### config.mk
export PLATFORM = ihp-sg13g2
export DESIGN_NAME = inv_skid_stage
export DESIGN_NICKNAME = d
export VERILOG_FILES = /design/src/rtl/inv_stage_pkg.sv /design/src/rtl/inv_skid_stage.sv
export SDC_FILE = /design/constraint.sdc
export NUM_CORES = 1
export LEC_CHECK = 0
export BUFFER_PORTS_ARGS = -buffer_cell sg13g2_buf_2
export CAP_MARGIN = 20
export CORE_AREA = 20 20 83 86
export CTS_BUF_LIST = sg13g2_buf_8 sg13g2_buf_16
export DETAILED_ROUTE_END_ITERATION = 16
export DIE_AREA = 0 0 103 106
export SYNTH_ARGS = -nofsm -noshare
export SYNTH_HDL_FRONTEND = slang
export SYNTH_SLANG_ARGS = --single-unit
### constraint.sdc
create_clock -name clk -period 1 [get_ports clk]
set_clock_uncertainty 0.15 [all_clocks]
set_input_delay 0.15 -clock clk [delete_from_list [all_inputs] [get_ports clk]]
set_output_delay 0.15 -clock clk [all_outputs]
set_load 0.02 [all_outputs]
### src/rtl/inv_stage_pkg.sv
// Shared types and helpers for the inverting skid stage: FSM state encoding,
// occupancy codes and the static inversion function.
package inv_stage_pkg;

  typedef enum logic [1:0] {
    EMPTY = 2'b00,
    ONE   = 2'b01,
    FULL  = 2'b10
  } state_t;

  localparam logic [1:0] OCC_EMPTY = 2'd0;
  localparam logic [1:0] OCC_ONE   = 2'd1;
  localparam logic [1:0] OCC_FULL  = 2'd2;

  // Widest data word apply_inv handles; callers zero-extend and truncate.
  localparam int INV_MAX_W = 64;

  function automatic logic [INV_MAX_W-1:0] apply_inv(
    input logic [INV_MAX_W-1:0] data,
    input logic [INV_MAX_W-1:0] mask
  );
    return data ^ mask;
  endfunction

  function automatic logic [1:0] occ_of(input state_t s);
    case (s)
      EMPTY:   return OCC_EMPTY;
      ONE:     return OCC_ONE;
      default: return OCC_FULL;
    endcase
  endfunction

endpackage

### src/rtl/inv_skid_stage.sv
// Registered 2-entry skid stage feeding a cell with an invertible data pin;
// applies a static per-bit inversion mask and an optional active-low valid.
module inv_skid_stage
  import inv_stage_pkg::*;
#(
  parameter int               WIDTH     = 2,
  parameter logic [WIDTH-1:0] INV_D     = '0,
  parameter logic             INV_VALID = 1'b0
) (
  input  logic             clk,
  input  logic             rst_n,
  input  logic             in_valid,
  output logic             in_ready,
  input  logic [WIDTH-1:0] in_data,
  output logic             out_valid,
  input  logic             out_ready,
  output logic [WIDTH-1:0] out_data,
  output logic [1:0]       occupancy
);

  state_t           state;
  state_t           state_nxt;
  logic [WIDTH-1:0] main;
  logic [WIDTH-1:0] skid;
  logic [WIDTH-1:0] main_nxt;
  logic [WIDTH-1:0] skid_nxt;
  logic [WIDTH-1:0] d_eff;
  logic             v_eff;
  logic             acc;
  logic             emit;

  assign v_eff = in_valid ^ INV_VALID;
  assign d_eff = WIDTH'(apply_inv(INV_MAX_W'(in_data), INV_MAX_W'(INV_D)));
  assign acc   = v_eff & in_ready;
  assign emit  = out_valid & out_ready;

  always_comb begin
    state_nxt = state;
    main_nxt  = main;
    skid_nxt  = skid;
    case (state)
      EMPTY: begin
        if (acc) begin
          main_nxt  = d_eff;
          state_nxt = ONE;
        end
      end
      ONE: begin
        if (acc && emit) begin
          main_nxt = d_eff;
        end else if (acc) begin
          skid_nxt  = d_eff;
          state_nxt = FULL;
        end else if (emit) begin
          state_nxt = EMPTY;
        end
      end
      FULL: begin
        // in_ready is low here, so only the drain path exists; skid is older.
        if (emit) begin
          main_nxt  = skid;
          state_nxt = ONE;
        end
      end
      default: state_nxt = EMPTY;
    endcase
  end

  // Stage boundary: all outputs are registered from the next state. in_ready
  // is held low by reset, so its first rise after release doubles as the
  // ready enable and nothing is captured on that first edge.
  always_ff @(posedge clk or negedge rst_n) begin
    if (!rst_n) begin
      state     <= EMPTY;
      main      <= '0;
      skid      <= '0;
      in_ready  <= 1'b0;
      out_valid <= 1'b0;
      occupancy <= OCC_EMPTY;
    end else begin
      state     <= state_nxt;
      main      <= main_nxt;
      skid      <= skid_nxt;
      in_ready  <= (state_nxt != FULL);
      out_valid <= (state_nxt != EMPTY);
      occupancy <= occ_of(state_nxt);
    end
  end

  assign out_data = main;

endmodule

* After elaboration in Yosys (flattened, before gate mapping) *
Index checks and enable logic that the tools add are counted.

storage, ports and cells
  bits in registers = 10
  input bits = 6
  logic and storage cells = 34

operators by class
  equal/unequal tests = 7
  muxes and demuxes = 11
  bitwise logic cells = 3
  reduce and logical (&&, ||, !) cells = 7

operator list
  operator                                       number
  two-way mux 2 bit                              8
  one-hot mux 2 bit (3 select lines)             2
  inequality test 2 bit, second input constant   4
  == test 2 x 1 -> 1 bit, second input constant  2
  logical NOT 2 bit                              2
  one-hot mux 2 bit (2 select lines)             1
  AND reduction 4 bit                            1
  AND reduction 3 bit                            1
  nonzero test 3 bit                             1
  bitwise AND 1 bit                              2
  == test 2 bit, second input constant           1
  nonzero test 2 bit                             1
  logical AND 1 bit                              1
  inverter 1 bit                                 1

* Longest topological paths before layout *
Gate-level depths: netlist of the first run.

  depth after elaboration = 7
  depth in mapped cells = 4
  depth with buffers taken out = 4

* Worst setup path before layout of the first run *
No wires, ideal clock.

  kind = reg-to-reg
  start = reg in_ready
  end = reg skid[0]
  library setup time = 122 ps
  data arrival time = 698 ps
  required time = 728 ps
  path slack = 30 ps
  stages on the path, launching flop included = 5
  period minus slack after synthesis = 970 ps
  path through = dfrbpq_1 > nand2_2 > nor2_2 > nor2b_2 > mux2_1

on the way
  word-level cells in the longest chain between the ends = 4

RTL lines
  element                          line                  RTL
  from (decl)                      inv_skid_stage.sv:13  output logic in_ready,
  from (signal assigned)           inv_skid_stage.sv:84  in_ready <= (state_nxt != FULL);
  bitwise AND 1 bit *              inv_skid_stage.sv:34  assign acc = v_eff & in_ready;
  logical AND 1 bit                inv_skid_stage.sv:49  if (acc && emit) begin
  inverter 1 bit (no line)         -
  AND reduction 3 bit (no line) *  -
  to (signal assigned)             inv_skid_stage.sv:83  skid <= skid_nxt;
  to (decl)                        inv_skid_stage.sv:24  logic [WIDTH-1:0] skid;

Mark *: on every way between the ends. The rest lies on a longest branch, timed or not.
A chain may end at the register's enable or synchronous reset.

* Worst setup path in the final report of the first run *
Ends and elaborated chain as after synthesis.

==> summary.txt, run 1 <==
Final Max Slew Viols: 0
gr usage total: 1.81%
Finished Cell Area: 864 µm²
worst skew pair latency: 0.12 ns
largest family of logic cells by synthesized area: multiplexers
Avg Cell Area, Syn: 22.6 µm²
XOR/XNOR Fraction of Synth Area: 0%
grt ovf: 0
Area Overhead vs Synth: 27.6%
drt via density: 5.41
cells after synthesis: 30
crit path launch type: flip-flop
wire per inst: 28.0 µm
setup violators final: 0
Relative slew margins: 94.2%
status: complete, no violations
DIE HEIGHT: 106 µm
Power Dens Cells: 1720 mW/mm²
vias in the first global route: 273
tapcell count: 0
CP required: 0.85 ns
Final ANT Viol Nets: 0
clk sinks: 8
Compound-Gate Fraction of Synth Area: 8.84%
CP peak stage delay: 0.19 ns
Clock Tree Buf Depth: 2
clock-pin slew on the worst setup and hold paths: 0.02 ns
largest cells by area after synthesis: dfrbpq_1 58%, mux2_1 16%, nand2_2 4.8%
fmax: 1.06 GHz
PortBufs: 11
Worst path slowest cell: dfrbpq_1
Simple-Gate Fraction of Synth Area: 14.2%
top sig layer: Metal3
Metal3 wire length: 546 µm
max-cap violation count: 0
worst vdd ir: 0.00349 V
share of layout cells above drive strength 1: 47.8%
core area: 0.00377 mm²
DRT iter0 DRCs: 19
initial antenna violation count: 0
CP max FO: 3
Synth cell types: 13
pins over their fanout limit: 0
hold crit path type: in2reg
First-pass DRT Iterations: 3
Yosys Warn Count: 1
R2R Setup Slk: 0.06 ns
portion of netlist area occupied by mux cells: 19.0%
Metal2 WL: 743 µm
Crit. End Element: flip-flop
Synth top area share: 57.9%
critical-path cell list: nand2_2 -> nor2_2 -> nor2b_2 -> mux2_1
Post-Route WL: 1.29 mm
flops & latches, synth: 8
Inserted Diodes: 0
first-pass GRT wire length: 1.89 mm
Final #Nets: 54
CTS tree: built
Final Hold Violating Endpoints: 0
ys flop type: dfrbpq_1
final period utilization: 94.1%
worst slew pin tran: 0.146 ns
dpl cell area: 784 µm²
die footprint: 0.0109 mm²
Synth area leader: dfrbpq_1
Die X: 103 µm
Seq/Total Area, Yosys: 57.9%
FP Rows: 16
drt drc: 0
Metal4 routed WL: 0 µm
# IOs: 12
top-count cell post-synth: dfrbpq_1
DP HPWL: 1.06 mm
via count: 249
root buffer cell: buf_8
utilization after layout: 22.9%
hold_buf cts: 0
CP arrival: 0.80 ns
post-route minimum period: 0.941 ns
most instantiated cells after synthesis: 8 x dfrbpq_1, 6 x mux2_1, 3 x nand2_2
largest net degree at the start of global routing: 9
starting density of the core: 17.9%
crit path kind: reg2reg
Mapped Nets: 36
CTS H-tree depth: 1
placer congestion estimate: 0.474
Cell Area, Synth: 677 µm²
leak pwr: 186 nW
total clock buffers created by CTS: 3
cell usage in the layout (no fill, tap or decap), types with 2 or more instances in the layout:
master,synthesis,final
nand2_2,3,3
o21ai_1,2,2
buf_2,0,11
mux2_1,6,6
nor2b_2,2,2
buf_1,0,2
a21oi_1,2,2
dfrbpq_1,8,7
buf_8,0,3
sequential cells by signal, indices dropped and copies added (netlist names):
name,count
in_ready,1
out_valid,1
skid,2
out_data,2
occupancy,2
routing by layer:
metal	vias up	track usage [%]
Metal1	145	-
Metal4	0	0
Metal5	-	0
Metal3	0	3.13
Metal2	104	4.28
kinds of logic (layout without fill, tap and decap cells):
family	after synthesis	after routing
and+or+nand+nor	9	9
DFF	8	8
muxes	7	7
AOI/OAI and AO/OA	6	6
buffers and inverters	0	16
critical path, delay by kind of cell (launching register included):
| family | cells | cell delay [ns] |
|---|---|---|
| AND/OR/NAND/NOR | 3 | 0.32 |
| flip-flops | 1 | 0.19 |
| multiplexers | 1 | 0.17 |
power breakdown:
| part | total (mW) | switching (mW) | internal [mW] |
|---|---|---|---|
| Sequential | 0.732 | 0.0787 | 0.654 |
| Combinational | 0.447 | 0.203 | 0.244 |
| Clock | 0.304 | 0.0837 | 0.220 |
metrics by stage:
stage	total power, mW	TNS, ns	setup WS [ns]	std cells	hold slack, ns
floorplan	1.03	0	0.0303	30	0.0970
global placement	1.17	0	0.0369	42	0.159
detailed placement	1.19	0	0.0250	42	0.160
CTS	1.50	0	0.0173	45	0.0765
global route	1.56	-0.00161	-0.00161	46	0.0784
finish	1.48	0	0.0585	46	0.0792
worst paths after layout:
check / endpoint / depth (start not counted) / start
worst max register to register: skid[0] / 4 / in_ready
worst min register to register: skid[1] / 1 / skid[1]
worst min-delay path: skid[1] / 2 / in_data[1]
worst max-delay path: skid[0] / 4 / in_ready
min in group asynchronous: occupancy[0] / 1 / rst_n
max in group asynchronous: out_data[1] / 1 / rst_n
final cells by class:
class	count	area, µm²
multi-input combinational	22	285
clock buffer	3	70.8
fill	274	2910
timing repair buffer	13	114
sequential	8	394
repair_timing:
action,4_1_cts,5_1_grt
setup buffers,0,1
gates resized for setup,0,1
setup endpoints to repair,0,4
hold endpoints to repair,0,0
Power figures use the tool's default switching activity.
==> run 2, diff against run 1 <==
SETUP_SLACK_MARGIN = 0.5   (was unset)
clock period = 0.8 ns   (was 1 ns; I/O delays follow)
==> summary.txt, run 2 (same netlist as run 1, synthesis figures left out) <==
status: finished with violations
failing checks: negative setup slack
CP arrival: 0.76 ns
critical-path cell list: nand2_2 -> nor2_2 -> nor2b_2 -> mux2_1
total clock buffers created by CTS: 3
# IOs: 12
placer congestion estimate: 0.487
Die X: 103 µm
CP peak stage delay: 0.18 ns
starting density of the core: 17.9%
core area: 0.00377 mm²
Seq pwr share: 39.0%
fmax: 1.11 GHz
Area Overhead vs Synth: 75.3%
Relative slew margins: 94.5%
Final ANT Viol Nets: 0
Inserted Diodes: 0
clock-pin slew on the worst setup and hold paths: 0.02 ns
WHS: 0.00788 ns
initial antenna violation count: 0
Gate power share: 44.7%
share of layout cells above drive strength 1: 54.7%
DP HPWL: 1.06 mm
crit path launch type: flip-flop
CP max FO: 3
worst skew pair latency: 0.12 ns
Power Dens Cells: 2030 mW/mm²
Final #Nets: 71
worst setup margin: -0.105 ns
Worst path slowest cell: dfrbpq_2
max-cap violation count: 0
clk sinks: 8
commonest cells after routing, fill and taps aside: 12 x buf_8, 12 x buf_1, 8 x buf_2
dpl cell area: 860 µm²
DRT iter0 DRCs: 25
clock network power share: 16.3%
Internal: 1.84 mW
crit path kind: reg2reg
CTS tree: built
worst slew pin tran: 0.137 ns
gr usage total: 1.96%
DIE HEIGHT: 106 µm
root buffer cell: buf_8
CP required: 0.65 ns
leak pwr: 172 nW
wire per inst: 22.6 µm
Finished Cell Area: 0.00119 mm²
tapcell count: 0
vias in the first global route: 339
Final Max Slew Viols: 0
Net Sw Frac: 23.6%
first-pass GRT wire length: 2.16 mm
largest net degree at the start of global routing: 9
NetSw: 0.568 mW
PortBufs: 11
CTS H-tree depth: 1
RSZ-0062 raised after global routing: yes
Fillers: 259
CP delay by family, top: simple AND/OR/NAND/NOR gates
pins over their fanout limit: 0
Crit. End Element: flip-flop
drt drc: 0
grt ovf: 0
First-pass DRT Iterations: 4
post-route minimum period: 0.905 ns
die footprint: 0.0109 mm²
setup violators final: 10
Clock Tree Buf Depth: 2
FP Rows: 16
drt via density: 5.09
via count: 326
hold crit path type: in2async
Post-Route WL: 1.45 mm
final period utilization: 113%
Final Hold Violating Endpoints: 0
worst path bufs/invs: 0
worst vdd ir: 0.00521 V
[run 2: worst register-to-register path: stages, from the launching register on]
cell and delay, ns:
dfrbpq_2 0.18, nand2_2 0.06, nor2_2 0.07, nor2b_2 0.14, mux2_1 0.18
[run 2: power by group through the flow]
stage | logic (mW) | registers (mW) | clock network, mW
3_5_place_dp | 0.643 | 0.930 | 0
6_report | 1.08 | 0.939 | 0.393
2_1_floorplan | 0.309 | 1.00 | 0
4_1_cts | 1.04 | 0.928 | 0.402
5_1_grt | 1.16 | 0.950 | 0.415
3_3_place_gp | 0.635 | 0.922 | 0
[run 2: final cells by class]
class | instances | area [µm²] | area share [%]
clock inverters | 1 | 5.44 | 0.459
clock buffers | 3 | 70.8 | 5.96
flip-flops and latches | 8 | 403 | 33.9
multi-input cells | 22 | 290 | 24.5
repair buffers | 30 | 417 | 35.2
[run 2: repair_timing]
action                     CTS  global route
setup endpoints to repair   22            22
setup buffers                8             1
hold buffers                 0             0
gates resized for setup     16             4
pin swaps                    2             2
[run 2: worst paths after layout]
kind,startpoint,to,slack [ns],cells past startpoint
max,in_ready,skid[0],-0.10,4
min,rst_n,occupancy[1],0.008,1
max reg2reg,in_ready,skid[0],-0.10,4
min reg2reg,skid[1],skid[1],0.17,1
max in group asynchronous,rst_n,out_data[0],0.47,1
min in group clk,in_data[1],skid[1],0.05,2
[run 2: layer usage]
metal   track usage [%]  vias up  routed length, µm
Metal1                -      179                  -
Metal3             2.96        6                609
Metal5                0        -                  0
Metal2             5.20      141                818
Metal4                0        0                 20
[run 2: per-stage QoR]
step                      util, %  std cells  total power [mW]  setup slack, ns  TNS [ns]
final                        31.4         64              2.41           -0.105    -0.676
after global routing         31.4         64              2.52           -0.176     -1.14
after detailed placement     22.8         51              1.57           -0.123    -0.674
after global placement       22.8         51              1.56          -0.0910    -0.530
after CTS                    30.7         63              2.37           -0.124    -0.739
after floorplan                 -         30              1.31           -0.123    -0.478
==> run 3, diff against run 2 <==
ABC_AREA = 1   (was unset)
==> summary.txt, run 3 <==
CP max FO: 6
FF/Latch Area: 403 µm²
share of layout cells above drive strength 1: 53.7%
CTS H-tree depth: 1
Synth cell types: 12
PortBufs: 11
grt ovf: 0
largest cells by area after synthesis: dfrbpq_1 57%, nand2_1 14%, o21ai_1 5.3%
Mapped Nets: 49
Power Dens Cells: 1980 mW/mm²
final period utilization: 109%
DRT iter0 DRCs: 23
Crit. path cell count: 5
worst setup margin: -0.0693 ns
wire per inst: 20.0 µm
Inserted Diodes: 0
tapcell count: 0
# IOs: 12
cells after synthesis: 43
failing checks: negative setup slack
Die X: 103 µm
CP required: 0.65 ns
Final ANT Viol Nets: 0
hold crit path type: in2async
drt via density: 5.00
status: finished with violations
Clock Tree Buf Depth: 2
Crit. End Element: flip-flop
Multi-input gate area: 276 µm²
fmax: 1.15 GHz
pins over their fanout limit: 0
placed cell count: 59
drt drc: 0
crit path kind: reg2reg
initial antenna violation count: 0
worst slew pin tran: 0.133 ns
RSZ-0062 raised after global routing: yes
CP arrival: 0.72 ns
largest net degree at the start of global routing: 9
top-count cell post-synth: nand2_1
Seq/Total Area, Yosys: 56.8%
gr usage total: 2.02%
DP HPWL: 1.03 mm
DIE HEIGHT: 106 µm
flops & latches, synth: 8
Avg Cell Area, Syn: 16.0 µm²
CTS tree: built
Post-Route WL: 1.34 mm
commonest cells after routing, fill and taps aside: 10 x nand2_1, 9 x buf_8
PnR Total Power: 2.23 mW
Relative slew margins: 94.7%
CP delay by family, top: flip-flops
clk sinks: 8
clock-pin slew on the worst setup and hold paths: 0.02 ns
starting density of the core: 18.3%
Synth area leader: dfrbpq_1
Worst Setup SP: occupancy[1]
Fillers: 261
worst path bufs/invs: 2
commonest non-fill, non-tap cell in the layout: nand2_1
total clock buffers created by CTS: 3
hold_buf cts: 0
FP Rows: 16
First-pass DRT Iterations: 4
post-route minimum period: 0.869 ns
Final #Nets: 74
Critical R2R Launch: occupancy[1]
Yosys Warn Count: 1
WHS: 0.00724 ns
max-cap violation count: 0
Final Max Slew Viols: 0
Final TNS setup: -0.305 ns
most instantiated cells after synthesis: 13 x nand2_1, 8 x dfrbpq_1, 5 x inv_1
crit path launch type: flip-flop
Cell Area, Synth: 689 µm²
Synth top area share: 56.8%
CP peak stage delay: 0.20 ns
root buffer cell: buf_8
die footprint: 0.0109 mm²
ys flop type: dfrbpq_1
vias in the first global route: 381
placer congestion estimate: 0.489
setup violators final: 8
via count: 335
critical-path cell list: inv_4 -> nor2_2 -> buf_1 -> a22oi_1 -> nand2_1
first-pass GRT wire length: 2.25 mm
worst skew pair latency: 0.12 ns
Area Overhead vs Synth: 63.2%
leak pwr: 175 nW
Final Hold Violating Endpoints: 0
core area: 0.00377 mm²
post-route insts no fill: 67
Reg2Reg Depth: 5
Worst path slowest cell: dfrbpq_2
worst vdd ir: 0.00647 V
==> run 3: through the flow <==
stage	util [%]	area [µm²]	setup WS, ns
6_report	29.8	1120	-0.0693
5_1_grt	29.8	1120	-0.135
4_1_cts	28.2	1070	-0.0580
3_5_place_dp	22.4	846	-0.0369
3_3_place_gp	22.4	846	-0.0272
2_1_floorplan	-	709	-0.0263
==> run 3: timing repair <==
action / in CTS / in global routing
hold endpoints to repair: 0 / 0
setup buffers: 2 / 2
resized for setup: 12 / 5
pin swaps: 3 / 5
endpoints found under the setup margin: 22 / 22
==> run 3: cell type report <==
type,instances,share of cell area [%]
sequential,8,35.8
timing repair buffer,20,29.4
multi-input combinational,29,24.5
clock buffer,3,6.29
inverter,6,3.55
clock inverter,1,0.484
==> run 3: path summary, 6_finish.rpt <==
kind | slack (ns) | endpoint
max | -0.07 | out_valid
min in group clk | 0.04 | skid[0]
max reg2reg | -0.07 | out_valid
min reg2reg | 0.14 | skid[1]
min | 0.007 | skid[1]
max in group asynchronous | 0.47 | in_ready
==> run 3: worst reg2reg max path, stage delays in order, from the launching register on <==
cell and delay [ns]:
dfrbpq_2 0.20, inv_4 0.03, nor2_2 0.12, buf_1 0.10
a22oi_1 0.10, nand2_1 0.06
==> run 3: cell families (layout without fill, tap and decap cells) <==
kind of cell | count (synthesis) | after routing | share of synthesized area (%)
flip-flops | 8 | 8 | 56.8
AO/OA/AOI/OAI | 7 | 7 | 9.47
buffers and inverters | 6 | 30 | 5.53
AND/OR/NAND/NOR | 22 | 22 | 28.2
==> run 3: report_power, final <==
| group | switching (mW) | internal (mW) | total [mW] |
|---|---|---|---|
| clock network | 0.112 | 0.279 | 0.391 |
| logic | 0.369 | 0.538 | 0.907 |
| registers | 0.0981 | 0.830 | 0.928 |
| total | 0.578 | 1.65 | 2.23 |
==> run 3: layer usage <==
metal	vias to the layer above	routed length, µm	GRT usage [%]
Metal1	189	-	-
Metal2	144	713	5.01
Metal3	2	624	3.32
Metal4	0	6	0
Metal5	-	0	0
